[config.mk]
export PLATFORM = ihp-sg13g2
export DESIGN_NAME = pipelined_add_sub
export DESIGN_NICKNAME = d
export VERILOG_FILES = /design/src/rtl/pipelined_add_sub.sv
export SDC_FILE = /design/constraint.sdc
export NUM_CORES = 1
export LEC_CHECK = 0
export ABC_AREA = 1
export ABC_CLOCK_PERIOD_IN_PS = 4600
export BUFFER_PORTS_ARGS = -buffer_cell sg13g2_buf_2
export CAP_MARGIN = 40
export CORE_AREA = 20 20 217 220
export DETAILED_ROUTE_END_ITERATION = 8
export DIE_AREA = 0 0 237 240
export GPL_ROUTABILITY_DRIVEN = 0
export GPL_TIMING_DRIVEN = 0
export PLACE_DENSITY = 0.62
export REMOVE_ABC_BUFFERS = 1
export SLEW_MARGIN = 40
export SYNTH_ARGS = -nofsm -noshare
export SYNTH_HDL_FRONTEND = slang
export SYNTH_SLANG_ARGS = --single-unit
[constraint.sdc]
create_clock -name clk -period 4.6 [get_ports clk]
set_input_delay 0.69 -clock clk [delete_from_list [all_inputs] [get_ports clk]]
set_output_delay 0.69 -clock clk [all_outputs]
set_load 0.01 [all_outputs]
[src/rtl/pipelined_add_sub.sv]
// pipelined_add_sub: N-bit add/subtract split into STAGES slices of W = N/STAGES
// bits. Stage k adds slice k and registers its carry into stage k+1. Operand
// slices that are not yet processed ride along (skew), and finished result
// slices accumulate as the transaction moves (deskew). Because of this, the
// last stage register holds the whole aligned result. The whole pipe advances
// as one unit when the output slot is empty or is being consumed.
// Optional feature: define PIPELINED_ADD_SUB_OVERFLOW_EN to produce a registered
// two's-complement overflow flag. Without it, overflow is tied to 0.
module pipelined_add_sub #(
    parameter int N      = 32,
    parameter int STAGES = 4
) (
    input  logic         clk,
    input  logic         rst,
    input  logic         in_valid,
    output logic         in_ready,
    input  logic         op,
    input  logic [N-1:0] a,
    input  logic [N-1:0] b,
    input  logic         carry_in,
    output logic         out_valid,
    input  logic         out_ready,
    output logic [N-1:0] c,
    output logic         carry_out,
    output logic         overflow
);
    localparam int W = N / STAGES;

    logic adv_s;

    // One slice of the adder. Subtract inverts B here; the +1 arrives as the
    // carry into slice 0.
    function automatic logic [W:0] slice_add(
        input logic [W-1:0] a_s,
        input logic [W-1:0] b_s,
        input logic         sub_s,
        input logic         cin_s
    );
        logic [W-1:0] b_eff;
        b_eff = b_s ^ {W{sub_s}};
        return {1'b0, a_s} + {1'b0, b_eff} + {{W{1'b0}}, cin_s};
    endfunction

    // The pipe moves only when the output register is free or is being drained.
    assign adv_s    = !out_valid || out_ready;
    assign in_ready = adv_s && !rst;

    generate
        for (genvar k = 0; k < STAGES; k++) begin : g_stage
            localparam int RW = (k + 1) * W;   // result bits finished after this stage

            logic          vld_s;
            logic          op_s;
            logic          cin_s;
            logic [W-1:0]  a_sl_s;
            logic [W-1:0]  b_sl_s;
            logic [W:0]    sum_s;
            logic [RW-1:0] r_d;
            logic          vld_q;
            logic          cy_q;
            logic [RW-1:0] r_q;

            if (k == 0) begin : g_src
                assign vld_s  = in_valid;
                assign op_s   = op;
                assign cin_s  = op ? 1'b1 : carry_in;
                assign a_sl_s = a[W-1:0];
                assign b_sl_s = b[W-1:0];
                assign r_d    = sum_s[W-1:0];
            end else begin : g_src
                assign vld_s  = g_stage[k-1].vld_q;
                assign op_s   = g_stage[k-1].g_fwd.op_q;
                assign cin_s  = g_stage[k-1].cy_q;
                assign a_sl_s = g_stage[k-1].g_fwd.a_q[W-1:0];
                assign b_sl_s = g_stage[k-1].g_fwd.b_q[W-1:0];
                assign r_d    = {sum_s[W-1:0], g_stage[k-1].r_q};
            end

            assign sum_s = slice_add(a_sl_s, b_sl_s, op_s, cin_s);

            // Stage k register: valid bit, slice carry-out and finished result slices.
            always_ff @(posedge clk or posedge rst) begin
                if (rst) begin
                    vld_q <= 1'b0;
                    cy_q  <= 1'b0;
                    r_q   <= {RW{1'b0}};
                end else if (adv_s) begin
                    vld_q <= vld_s;
                    cy_q  <= sum_s[W];
                    r_q   <= r_d;
                end
            end

            if (k < STAGES - 1) begin : g_fwd
                localparam int OW = N - RW;    // operand bits still waiting for a stage

                logic          op_q;
                logic [OW-1:0] a_q;
                logic [OW-1:0] b_q;
                logic [OW-1:0] a_rest_s;
                logic [OW-1:0] b_rest_s;

                if (k == 0) begin : g_rest
                    assign a_rest_s = a[N-1:W];
                    assign b_rest_s = b[N-1:W];
                end else begin : g_rest
                    assign a_rest_s = g_stage[k-1].g_fwd.a_q[N-k*W-1:W];
                    assign b_rest_s = g_stage[k-1].g_fwd.b_q[N-k*W-1:W];
                end

                // Skew the unprocessed operand slices and the op bit one stage forward.
                always_ff @(posedge clk or posedge rst) begin
                    if (rst) begin
                        op_q <= 1'b0;
                        a_q  <= {OW{1'b0}};
                        b_q  <= {OW{1'b0}};
                    end else if (adv_s) begin
                        op_q <= op_s;
                        a_q  <= a_rest_s;
                        b_q  <= b_rest_s;
                    end
                end
            end
        end
    endgenerate

    assign out_valid = g_stage[STAGES-1].vld_q;
    assign c         = g_stage[STAGES-1].r_q;
    assign carry_out = g_stage[STAGES-1].cy_q;

`ifdef PIPELINED_ADD_SUB_OVERFLOW_EN
    // The carry into the MSB is recovered as a ^ b_eff ^ sum at that bit.
    function automatic logic ovf_flag(
        input logic a_msb,
        input logic b_eff_msb,
        input logic sum_msb,
        input logic cout
    );
        return (a_msb ^ b_eff_msb ^ sum_msb) ^ cout;
    endfunction

    logic ovf_d;
    logic ovf_q;

    assign ovf_d = ovf_flag(g_stage[STAGES-1].a_sl_s[W-1],
                            g_stage[STAGES-1].b_sl_s[W-1] ^ g_stage[STAGES-1].op_s,
                            g_stage[STAGES-1].sum_s[W-1],
                            g_stage[STAGES-1].sum_s[W]);

    // Overflow is registered with the final result slice so that it stays aligned with c.
    always_ff @(posedge clk or posedge rst) begin
        if (rst) begin
            ovf_q <= 1'b0;
        end else if (adv_s) begin
            ovf_q <= ovf_d;
        end
    end

    assign overflow = ovf_q;
`else
    assign overflow = 1'b0;
`endif

endmodule

# == After elaboration in Yosys (flattened, before gate mapping) ==
# Index checks and enable logic that the tools add are counted.
# classes
reduce_logical,4
addsub,8
n_bitwise,4
mux,1
# op_table
op,count
$add 8x8->9,4
$add 9x1->9,4
$xor 8x8->8,4
$logic_not 1->1,2
$logic_and 1x1->1,1
$logic_or 1x1->1,1
$mux 1,1
# totals
regBits,187
in_bits,70
out_inout_bits,36
wordCells,38

# == Depth between registers and ports, before layout ==
# Gate-level depths: netlist of the first run.
# logic_depth
depth_word,3
depth_mapped,18
ltp_nobuf,17

# == Worst setup path before layout of the first run ==
# No wires, ideal clock.
# synth_path
kind,input to output
from,input out_ready
to,output in_ready
path_stages,5
n_path_buf,3
arrival_ps,1239
slack_ps,2671
required_ps,3910
path_cell_list,nor2b_1 > buf_1 > buf_1 > buf_1 > nor2_1
# synth_via
elab_chain_len,2
# synth_lines
element,line,source
from (decl),22,"input logic out_ready,"
$logic_or 1x1->1,45,assign adv_s = !out_valid || out_ready;
$logic_and 1x1->1,46,assign in_ready = adv_s && !rst;
to (decl),16,"output logic in_ready,"
# No other way between the ends.

# == Worst setup path in the final report of the first run ==
# Ends and elaborated chain as after synthesis.

==> results.md, run 1 <==
* Final antenna-violating net count at 0
* Vias in the first global route at 6136
* Cells along the critical path: buf_2 -> nor2b_1 -> buf_1 -> buf_1 -> buf_1 -> buf_1 -> buf_1 -> nor2_1 -> buf_2
* Diode count at 0
* Post-route cell area at 18000 µm²
* Reg area at 9160 µm²
* Bufs and invs on worst path at 7
* HP Class: register to register
* GRT overflow at 0
* Tmin final at 2450 ps
* Slowest cell on crit path: buf_1
* Clk slew on worst S/H paths at 30 ps
* Worst R2R End: g_stage[1].r_q[15]$_DFFE_PP0P_
* Max Cap Viol at 0
* Clock latency on the worst-skew pair at 380 ps
* Syn_area_per_cell at 19.8 µm²
* Critical path's largest stage delay at 190 ps
* Worst Tran Pin Value at 312 ps
* CP top delay family: buffers and inverters
* Routed vias at 5442
* Clock Path Buffers at 3
* Worst R2R Setup Slack at 2780 ps
* Initial Util at 0.396
* Drt wl/cell at 25.3 µm
* Die height at 240 µm
* Largest net degree at the start of global routing at 17
* Failing checks: max-fanout violations
* Crit path kind: primary input to primary output
* Main area contributors after synthesis: dfrbpq_1, mux2_1, xnor2_1
* Vias/cell at 5.54
* Hold violation count in the final report at 0
* Cell taking the most area after synthesis: dfrbpq_1
* Metal2 Wirelength at 13100 µm
* Max-fanout violation count at 1
* Metal3 WL at 11700 µm
* Syn-to-layout area delta at 17.8%
* Critical Path Fanout Max at 6
* CP most frequent cell: buf_1
* Layout cell share with drive strength beyond 1 at 0.199
* Initial antenna violation count at 0
* Reg-to-Reg Start: g_stage[0].g_fwd.op_q$_DFFE_PP0P_
* Crit end category: primary output
* Metal4 WL at 81 µm
* Cts hold-fix bufs at 0
* Post-cts sizing count at 0
* Critical Path Start Type: primary input
* Area occupied by multi-input gates at 5410 µm²
* Top FF cell, synth: dfrbpq_1
* Max Clk Rate at 0.409 GHz
* Max transition margin at 0.876
* Reg2Reg Depth at 18
* CP arrival at 1760 ps
* Req. time, crit path at 3910 ps
* Remaining DRCs at 0
* N_taps at 0
* Hold_ws at 289 ps
* Detailed Route WL at 24900 µm
* End point of the critical path: in_ready
* RSZ-0062 raised after global routing: false
* Width of the die at 237 µm
* Slew Viols, Final at 0
* DP Area at 16500 µm²
* Crit path from: out_ready
* Most common cell in the synthesized netlist: dfrbpq_1
* Die area at 56900 µm²
* Maximum VDD drop at 0.00439 V
* Post-CTS Repair Setup Buffers at 0
* Clk sinks at 187
* Status: finished, violations left
* Clk_skew at 7.85 ps
* Sequential area share after synthesis at 0.598
* H-tree levels at 5
* Fin crit share at 0.532
* Setup-failing EPs final at 0
* Io pins at 106
* First-pass GRT wire length at 39700 µm
* # fillers at 2217
* Post-Synthesis Cells at 773
* Top post-synthesis cells by count: dfrbpq_1, nor2_1, mux2_1, nand2_1, a21oi_1
* First-pass detailed-route iteration total at 4
* Layout net count at 1050
* Total CTS buffers at 49
* FP Rows at 52
* #FFs+latches synth at 187
* Leak pwr at 1410 nW
* I/O Buffers at 104
* Drt first-iter violations at 127
* Core area at 38700 µm²
* CTS tree: built
* Total power at 0.00671 W
* Synth cell types at 25
* CTS root buf: buf_8
* Post-Synthesis Cell Area at 15300 µm²
* Gr usage total at 0.0599
* Synth top area share at 0.598
* Synth warnings at 1
* WP depth at 9
* Power per cell area at 372 nW/µm²
* DP HPWL at 18700 µm
registers in the layout, summed over array words and instances, names as in the netlist:
signal and cells:
g_stage.vld_q 3, carry_out 1, g_stage.g_fwd.op_q 3, out_valid 1, g_stage.cy_q 3, c 32
g_stage.g_fwd.a_q 48, g_stage.r_q 48, g_stage.g_fwd.b_q 48
area by class of cell:
class / count / share of cell area
clock buffer: 49 / 0.0834
clock inverter: 5 / 0.00151
inverter: 60 / 0.0181
multi-input combinational: 487 / 0.300
sequential: 187 / 0.508
tie: 1 / 0.000402
timing repair buffer: 194 / 0.0885
tightest hold or removal path: stages (launching register included):
cell	delay (ps)
dfrbpq_1	170
nand2_1	40
o21ai_1	40
placed cells by master (no fill, tap or decap), drive strengths merged:
cell,n
buf,243
dfrbpq,187
nand2,108
nor2,79
mux2,77
a21oi,67
inv,65
xnor2,48
o21ai,44
xor2,33
nand3,8
nor2b,6
nand2b,6
nand3b,5
a22oi,4
a21o,2
tielo,1
worst min path at each step:
stage,to,startpoint,cells after the start
3_5_place_dp,c[2]$_DFFE_PP0P_,c[2]$_DFFE_PP0P_,2
3_3_place_gp,out_valid$_DFFE_PP0P_,g_stage[2].vld_q$_DFFE_PP0P_,1
4_1_cts,g_stage[2].g_fwd.b_q[2]$_DFFE_PP0P_,g_stage[1].g_fwd.b_q[10]$_DFFE_PP0P_,2
6_report,g_stage[2].r_q[7]$_DFFE_PP0P_,g_stage[2].r_q[7]$_DFFE_PP0P_,2
5_1_grt,g_stage[2].g_fwd.a_q[3]$_DFFE_PP0P_,g_stage[1].g_fwd.a_q[11]$_DFFE_PP0P_,2
2_1_floorplan,out_valid$_DFFE_PP0P_,g_stage[2].vld_q$_DFFE_PP0P_,1
power by group:
part,switching [W],internal [W]
Clock,0.000511,0.00104
Combinational,0.000931,0.000865
Sequential,0.000211,0.00316
Total,0.00165,0.00506
metal layers:
layer	GRT usage	share of wire
Metal2	0.136	0.53
Metal3	0.106	0.47
Metal4	0	0.0033
Metal5	0	0
metrics by stage:
stage	utilization	setup TNS (ps)	setup slack, ps	std cells
6_report	0.466	0	2150	983
5_1_grt	0.466	0	2000	983
4_1_cts	0.466	0	2100	983
3_5_place_dp	0.427	0	2100	929
3_3_place_gp	0.410	-1190860	-9800	839
2_1_floorplan	-	-480900	-4790	735
cells by family after synthesis:
group / share of synthesized area
multiplexers: 0.0914
XOR/XNOR: 0.0768
flip-flops: 0.598
buffers and inverters: 0.0475
AND/OR/NAND/NOR: 0.114
AO/OA/AOI/OAI: 0.0717
other: 0.000474
Power figures use the tool's default switching activity.
==> run 2, diff against run 1 <==
- ABC_AREA: 1 -> 0
- ABC_CLOCK_PERIOD_IN_PS: 4600 -> 2400
- CORE_AREA: 20 20 217 220 -> 20 20 232 235
- DIE_AREA: 0 0 237 240 -> 0 0 252 255
- PLACE_DENSITY: 0.62 -> 0.61
- clock period: 4.6 -> 2.4 ns (I/O delays scaled with it)
==> run 2 against run 1 <==
The run still ends with max-fanout violations unresolved. Critical path depth up 2. Total power up 110%. Cell count up 13%. Synthesized cell count up 21%. Utilization down 1.7 points.
==> results.md, run 2 <==
* Max-fanout violation count at 1 (unchanged)
* CTS tree: built (unchanged)
* Crit path kind: register to register (was primary input to primary output)
* Core area at 44800 µm² (was 38700 µm²)
* Cell taking the most area after synthesis: dfrbpq_1 (unchanged)
* Total CTS buffers at 49 (unchanged)
* Clock latency on the worst-skew pair at 390 ps (was 380 ps)
* Max Cap Viol at 0 (unchanged)
* Req. time, crit path at 2640 ps (was 3910 ps)
* TNS Setup at 0 ps (unchanged)
* FP Rows at 56 (was 52)
* Remaining DRCs at 0 (unchanged)
* Post-cts sizing count at 0 (unchanged)
* Top post-synthesis cells by count: dfrbpq_1, mux2_1, o21ai_1, nor2_1, xnor2_1 (was dfrbpq_1, nor2_1, mux2_1, nand2_1, a21oi_1)
* Vias/cell at 6.20 (was 5.54)
* Main area contributors after synthesis: dfrbpq_1, mux2_1, xnor2_1 (unchanged)
* Hold violation count in the final report at 0 (unchanged)
* Critical Path Start Type: register (was primary input)
* Status: finished, violations left (unchanged)
* Initial antenna violation count at 0 (unchanged)
* Max transition margin at 0.883 (was 0.876)
* N_taps at 0 (unchanged)
* Final core occ at 0.449 (was 0.466)
* Routed vias at 6906 (was 5442)
* Post-Synthesis Cells at 933 (was 773)
* CTS root buf: buf_8 (unchanged)
* Detailed Route WL at 31100 µm (was 24900 µm)
* Gr usage total at 0.0654 (was 0.0599)
* Maximum VDD drop at 0.00881 V (was 0.00439 V)
* Critical Path Fanout Max at 8 (was 6)
* Reg area at 9160 µm² (unchanged)
* Synth warnings at 1 (unchanged)
* # fillers at 2619 (was 2217)
* Clk sinks at 187 (unchanged)
* CP arrival at 2350 ps (was 1760 ps)
* Post-Synthesis Cell Area at 17700 µm² (was 15300 µm²)
* Drt wl/cell at 27.9 µm (was 25.3 µm)
* Drt first-iter violations at 196 (was 127)
* Initial Util at 0.395 (was 0.396)
* Cts hold-fix bufs at 0 (unchanged)
* Sequential area share after synthesis at 0.518 (was 0.598)
* GRT overflow at 0 (unchanged)
* Clock Path Buffers at 3 (unchanged)
* RSZ-0062 raised after global routing: false (unchanged)
* Leak pwr at 1680 nW (was 1410 nW)
* Max Clk Rate at 0.473 GHz
* Area occupied by multi-input gates at 7560 µm² (was 5410 µm²)
* Most frequent cells in the layout: dfrbpq_1, mux2_1, buf_2, buf_1, o21ai_1 (was dfrbpq_1, buf_2, buf_1, nor2_1, mux2_1)
* Worst R2R Setup Slack at 290 ps (was 2780 ps)
* Crit end category: register (was primary output)
* Fin crit share at 0.880
* Clk slew on worst S/H paths at 30 ps (about the same)
* Diode count at 0 (unchanged)
* Top FF cell, synth: dfrbpq_1 (unchanged)
* DP HPWL at 23500 µm (was 18700 µm)
* Failing checks: max-fanout violations (unchanged)
* Width of the die at 252 µm (was 237 µm)
* Die area at 64300 µm² (was 56900 µm²)
* Syn-to-layout area delta at 13.7% (was 17.8%)
* Most common cell in the synthesized netlist: dfrbpq_1 (unchanged)
* Syn_area_per_cell at 19.0 µm² (was 19.8 µm²)
* Clk_skew at 24.6 ps (was 7.85 ps)
* Post-CTS Repair Setup Buffers at 0 (unchanged)
* Layout cell share with drive strength beyond 1 at 0.149 (was 0.199)
* Synth top area share at 0.518 (was 0.598)
* Worst Tran Pin Value at 293 ps (was 312 ps)
* Final antenna-violating net count at 0 (unchanged)
* Tmin final at 2110 ps
* #FFs+latches synth at 187 (unchanged)
* I/O Buffers at 104 (unchanged)
* Die height at 255 µm (was 240 µm)
* Largest net degree at the start of global routing at 17 (unchanged)
* HP Class: primary input to register (was register to register)
* Largest regs: g_stage.g_fwd.a_q (48), g_stage.g_fwd.b_q (48), g_stage.r_q (48) (unchanged)
* First-pass GRT wire length at 49300 µm (was 39700 µm)
* Setup-failing EPs final at 0 (unchanged)
* Io pins at 106 (unchanged)
* First-pass detailed-route iteration total at 4 (unchanged)
* Power per cell area at 685 nW/µm² (was 372 nW/µm²)
* Vias in the first global route at 7513 (was 6136)
* Synth cell types at 36 (was 25)
* Commonest non-fill, non-tap cell in the layout: dfrbpq_1 (unchanged)
* Layout net count at 1181 (was 1050)
* Slew Viols, Final at 0 (unchanged)
* H-tree levels at 5 (unchanged)
==> run 2: cell type report <==
cell class	instances	share of cell area
tie	1	0.000361
sequential	187	0.455
clock buffer	49	0.0748
inverter	31	0.00848
timing repair buffer	206	0.0838
multi-input combinational	635	0.376
clock inverter	5	0.00135
==> run 2: metrics by stage <==
step / area (µm²) / hold WS [ps] / setup slack (ps) / cells / power (W)
finish: 20100 / 151 / 288 / 1114 / 0.0138
global placement: 17800 / 271 / -3080 / 958 / 0.0113
floorplan: 16900 / 262 / -1470 / 854 / 0.0101
detailed placement: 18600 / 273 / 125 / 1057 / 0.0109
CTS: 20100 / 124 / 114 / 1111 / 0.0139
global route: 20100 / 73.4 / 21.0 / 1114 / 0.0146
==> run 2: kinds of logic after synthesis <==
logic type | after synthesis | synth area share
AOI/OAI and AO/OA | 177 | 0.101
xor gates and xnor gates | 79 | 0.0648
buffers and inverters | 110 | 0.0548
DFF | 187 | 0.518
muxes | 139 | 0.142
other | 1 | 0.000410
and+or+nand+nor | 240 | 0.119
==> run 2: worst paths after layout <==
kind	depth (start not counted)	start	endpoint
max	11	g_stage[0].g_fwd.op_q$_DFFE_PP0P_	g_stage[1].r_q[15]$_DFFE_PP0P_
max in group asynchronous	6	rst	g_stage[0].g_fwd.a_q[15]$_DFFE_PP0P_
min in group asynchronous	4	rst	g_stage[2].vld_q$_DFFE_PP0P_
min	3	b[8]	g_stage[0].g_fwd.b_q[0]$_DFFE_PP0P_
min reg2reg	2	g_stage[0].g_fwd.b_q[12]$_DFFE_PP0P_	g_stage[1].g_fwd.b_q[4]$_DFFE_PP0P_
max reg2reg	11	g_stage[0].g_fwd.op_q$_DFFE_PP0P_	g_stage[1].r_q[15]$_DFFE_PP0P_
==> run 2: worst max-delay path, stage by stage (launching register included) <==
cell	delay, ps
dfrbpq_1	200
buf_1	210
buf_1	190
buf_1	220
nor2_1	80
nor4_2	190
nor4_2	110
o21ai_1	270
a22oi_1	170
nor3_2	150
xnor2_1	120
a21oi_1	80
==> run 2: routing by layer <==
layer	up-vias	routed length, µm	GRT usage	share of wire
Metal2	3113	16200	0.158	0.52
Metal4	0	472	0.000953	0.015
Metal1	3723	-	-	-
Metal5	-	0	0	0
Metal3	70	14400	0.108	0.46
==> run 2: report_power, final <==
| part | switching, W | internal [W] |
|---|---|---|
| clock | 0.000978 | 0.00199 |
| sequential | 0.000589 | 0.00603 |
| combinational | 0.00209 | 0.00210 |
==> run 3, diff against run 2 <==
- ABC_CLOCK_PERIOD_IN_PS: 2400 -> 2700
- clock period: 2.4 -> 2.7 ns (I/O delays scaled with it)
==> run 3 against run 2 <==
Combinational power is 11% lower. First-iteration DRC count grew 26%. The run still ends with max-fanout violations unresolved. Setup slack improved by 220 ps. Critical path depth stayed put. Total power is 11% lower. Sequential power shrank 11%. Die area is the same. Largest cell class unchanged. Clock power decreased by 11%. Largest power group unchanged. Non-clock buffer count is 3 lower. Via count did not move. Maximum frequency decreased by 3.6%. Worst hold slack improved by 44 ps.
==> results.md, run 3 (synthesized netlist as in run 2, its figures left out) <==
* Status: finished, violations left (unchanged)
* Failing checks: max-fanout violations (unchanged)
* Critical Path Start Type: register (unchanged)
* Vias in the first global route at 7513 (unchanged)
* Clk sinks at 187 (unchanged)
* Slowest cell on crit path: a221oi_1 (was o21ai_1)
* Routed vias at 6906 (unchanged)
* Layout cell share with drive strength beyond 1 at 0.149 (about the same)
* Diode count at 0 (unchanged)
* Vias/cell at 6.22 (was 6.20)
* Post-Layout Cell Count at 1111 (was 1114)
* Slew Viols, Final at 0 (unchanged)
* Final core occ at 0.448 (was 0.449)
* Clk slew on worst S/H paths at 30 ps (about the same)
* CP arrival at 2430 ps (was 2350 ps)
* Die area at 64300 µm² (unchanged)
* Largest regs: g_stage.g_fwd.a_q (48), g_stage.g_fwd.b_q (48), g_stage.r_q (48) (unchanged)
* Power per cell area at 608 nW/µm² (was 685 nW/µm²)
* Most frequent cells in the layout: dfrbpq_1, mux2_1, buf_2, buf_1, o21ai_1 (unchanged)
* Initial antenna violation count at 0 (unchanged)
* Reg area at 9160 µm² (unchanged)
* Max transition margin at 0.858 (was 0.883)
* Drt wl/cell at 28.0 µm (was 27.9 µm)
* I/O Buffers at 104 (unchanged)
* # fillers at 2618 (was 2619)
* Req. time, crit path at 2940 ps (was 2640 ps)
* Worst Tran Pin Value at 357 ps (was 293 ps)
* FP Rows at 56 (unchanged)
* Syn-to-layout area delta at 13.5% (was 13.7%)
* Critical path's largest stage delay at 330 ps (was 270 ps)
* CTS root buf: buf_8 (unchanged)
* First-pass GRT wire length at 49300 µm (unchanged)
* Initial Util at 0.395 (unchanged)
* HP Class: primary input to register (unchanged)
* Cts hold-fix bufs at 0 (unchanged)
* Pre-CTS setup slack at 425 ps (was 125 ps)
* Width of the die at 252 µm (unchanged)
* Clock latency on the worst-skew pair at 390 ps (about the same)
* Hold violation count in the final report at 0 (unchanged)
* Remaining DRCs at 0 (unchanged)
* Area occupied by multi-input gates at 7560 µm² (unchanged)
* Crit end category: register (unchanged)
* DP HPWL at 23500 µm (unchanged)
* Gr usage total at 0.0654 (unchanged)
* CP most frequent cell: buf_1 (unchanged)
* Layout net count at 1178 (was 1181)
* Detailed Route WL at 31100 µm (about the same)
* Final worst setup slack at 509 ps (was 288 ps)
* Largest net degree at the start of global routing at 17 (unchanged)
* DP Area at 18600 µm² (unchanged)
* Max Clk Rate at 0.456 GHz (was 0.473 GHz)
* RSZ-0062 raised after global routing: false (unchanged)
* Clk_skew at 25.0 ps (was 24.6 ps)
* Post-cts sizing count at 0 (unchanged)
* Drt first-iter violations at 246 (was 196)
* Core area at 44800 µm² (unchanged)
* First-pass detailed-route iteration total at 4 (unchanged)
* Cells along the critical path: buf_1 -> buf_1 -> buf_1 -> nor2_1 -> nor4_2 -> nor3_1 -> a221oi_1 -> a22oi_1 -> nor3_2 -> xnor2_1 -> a21oi_1 (was buf_1 -> buf_1 -> buf_1 -> nor2_1 -> nor4_2 -> nor4_2 -> o21ai_1 -> a22oi_1 -> nor3_2 -> xnor2_1 -> a21oi_1)
* Total CTS buffers at 49 (unchanged)
* Setup-failing EPs final at 0 (unchanged)
* Clock Path Buffers at 3 (unchanged)
* Critical Path Fanout Max at 8 (unchanged)
* Tmin final at 2190 ps (was 2110 ps)
* Commonest non-fill, non-tap cell in the layout: dfrbpq_1 (unchanged)
* Fin crit share at 0.811 (was 0.880)
* Maximum VDD drop at 0.00785 V (was 0.00881 V)
* GRT overflow at 0 (unchanged)
* Post-route cell area at 20100 µm² (about the same)
* Crit path kind: register to register (unchanged)
* Leak pwr at 1680 nW (about the same)
* Max Cap Viol at 0 (unchanged)
* Max-fanout violation count at 1 (unchanged)
* Final antenna-violating net count at 0 (unchanged)
* Io pins at 106 (unchanged)
* Post-placement cell count at 1057 (unchanged)
* Post-CTS Repair Setup Buffers at 0 (unchanged)
* Die height at 255 µm (unchanged)
* N_taps at 0 (unchanged)
* H-tree levels at 5 (unchanged)
* Hold_ws at 195 ps (was 151 ps)
* CTS tree: built (unchanged)
==> run 3: cell types whose count changed in the layout (fill, tap and decap cells not counted), sizes merged <==
cell,delta
buf,-3
==> run 3: final timing paths <==
| check | from | endpoint | slack [ps] | cells past startpoint |
|---|---|---|---|---|
| min in group asynchronous | rst | g_stage[2].vld_q$_DFFE_PP0P_ | 680 | 4 |
| max in group asynchronous | rst | g_stage[0].g_fwd.a_q[15]$_DFFE_PP0P_ | 1450 | 6 |
| max | g_stage[0].g_fwd.op_q$_DFFE_PP0P_ | g_stage[1].r_q[15]$_DFFE_PP0P_ | 510 | 11 |
| max reg2reg | g_stage[0].g_fwd.op_q$_DFFE_PP0P_ | g_stage[1].r_q[15]$_DFFE_PP0P_ | 510 | 11 |
| min | b[8] | g_stage[0].g_fwd.b_q[0]$_DFFE_PP0P_ | 200 | 3 |
| min reg2reg | g_stage[0].g_fwd.b_q[12]$_DFFE_PP0P_ | g_stage[1].g_fwd.b_q[4]$_DFFE_PP0P_ | 280 | 2 |
==> run 3: routing by layer <==
layer,track usage,vias up,wire length (µm)
Metal5,0,-,0
Metal4,0.000953,0,543
Metal3,0.108,62,14400
Metal2,0.158,3127,16200
Metal1,-,3717,-
==> run 3: cell type report <==
class                           count  share of cell area
Inverter                           31             0.00849
Clock inverter                      5             0.00135
Clock buffer                       49              0.0749
Multi-Input combinational cell    635               0.376
Sequential cell                   187               0.456
Tie cell                            1            0.000361
Timing Repair Buffer              203              0.0827
==> run 3: worst max-delay path, delay by kind of cell, from the launching register on <==
family / cells / cell delay [ps]
buffers and inverters: 3 / 620
AO/OA/AOI/OAI: 3 / 590
AND/OR/NAND/NOR: 4 / 540
flip-flops: 1 / 200
XOR/XNOR: 1 / 120
==> run 3: through the flow <==
step / power (W) / setup TNS (ps)
floorplan: 0.00901 / -362450
global placement: 0.0102 / -908060
detailed placement: 0.00965 / 0
CTS: 0.0123 / 0
global route: 0.0130 / 0
finish: 0.0122 / 0
==> run 3: power breakdown <==
group | switching, W | internal (W)
Sequential | 0.000522 | 0.00536
Combinational | 0.00185 | 0.00185
Clock | 0.000869 | 0.00176
Total | 0.00324 | 0.00898
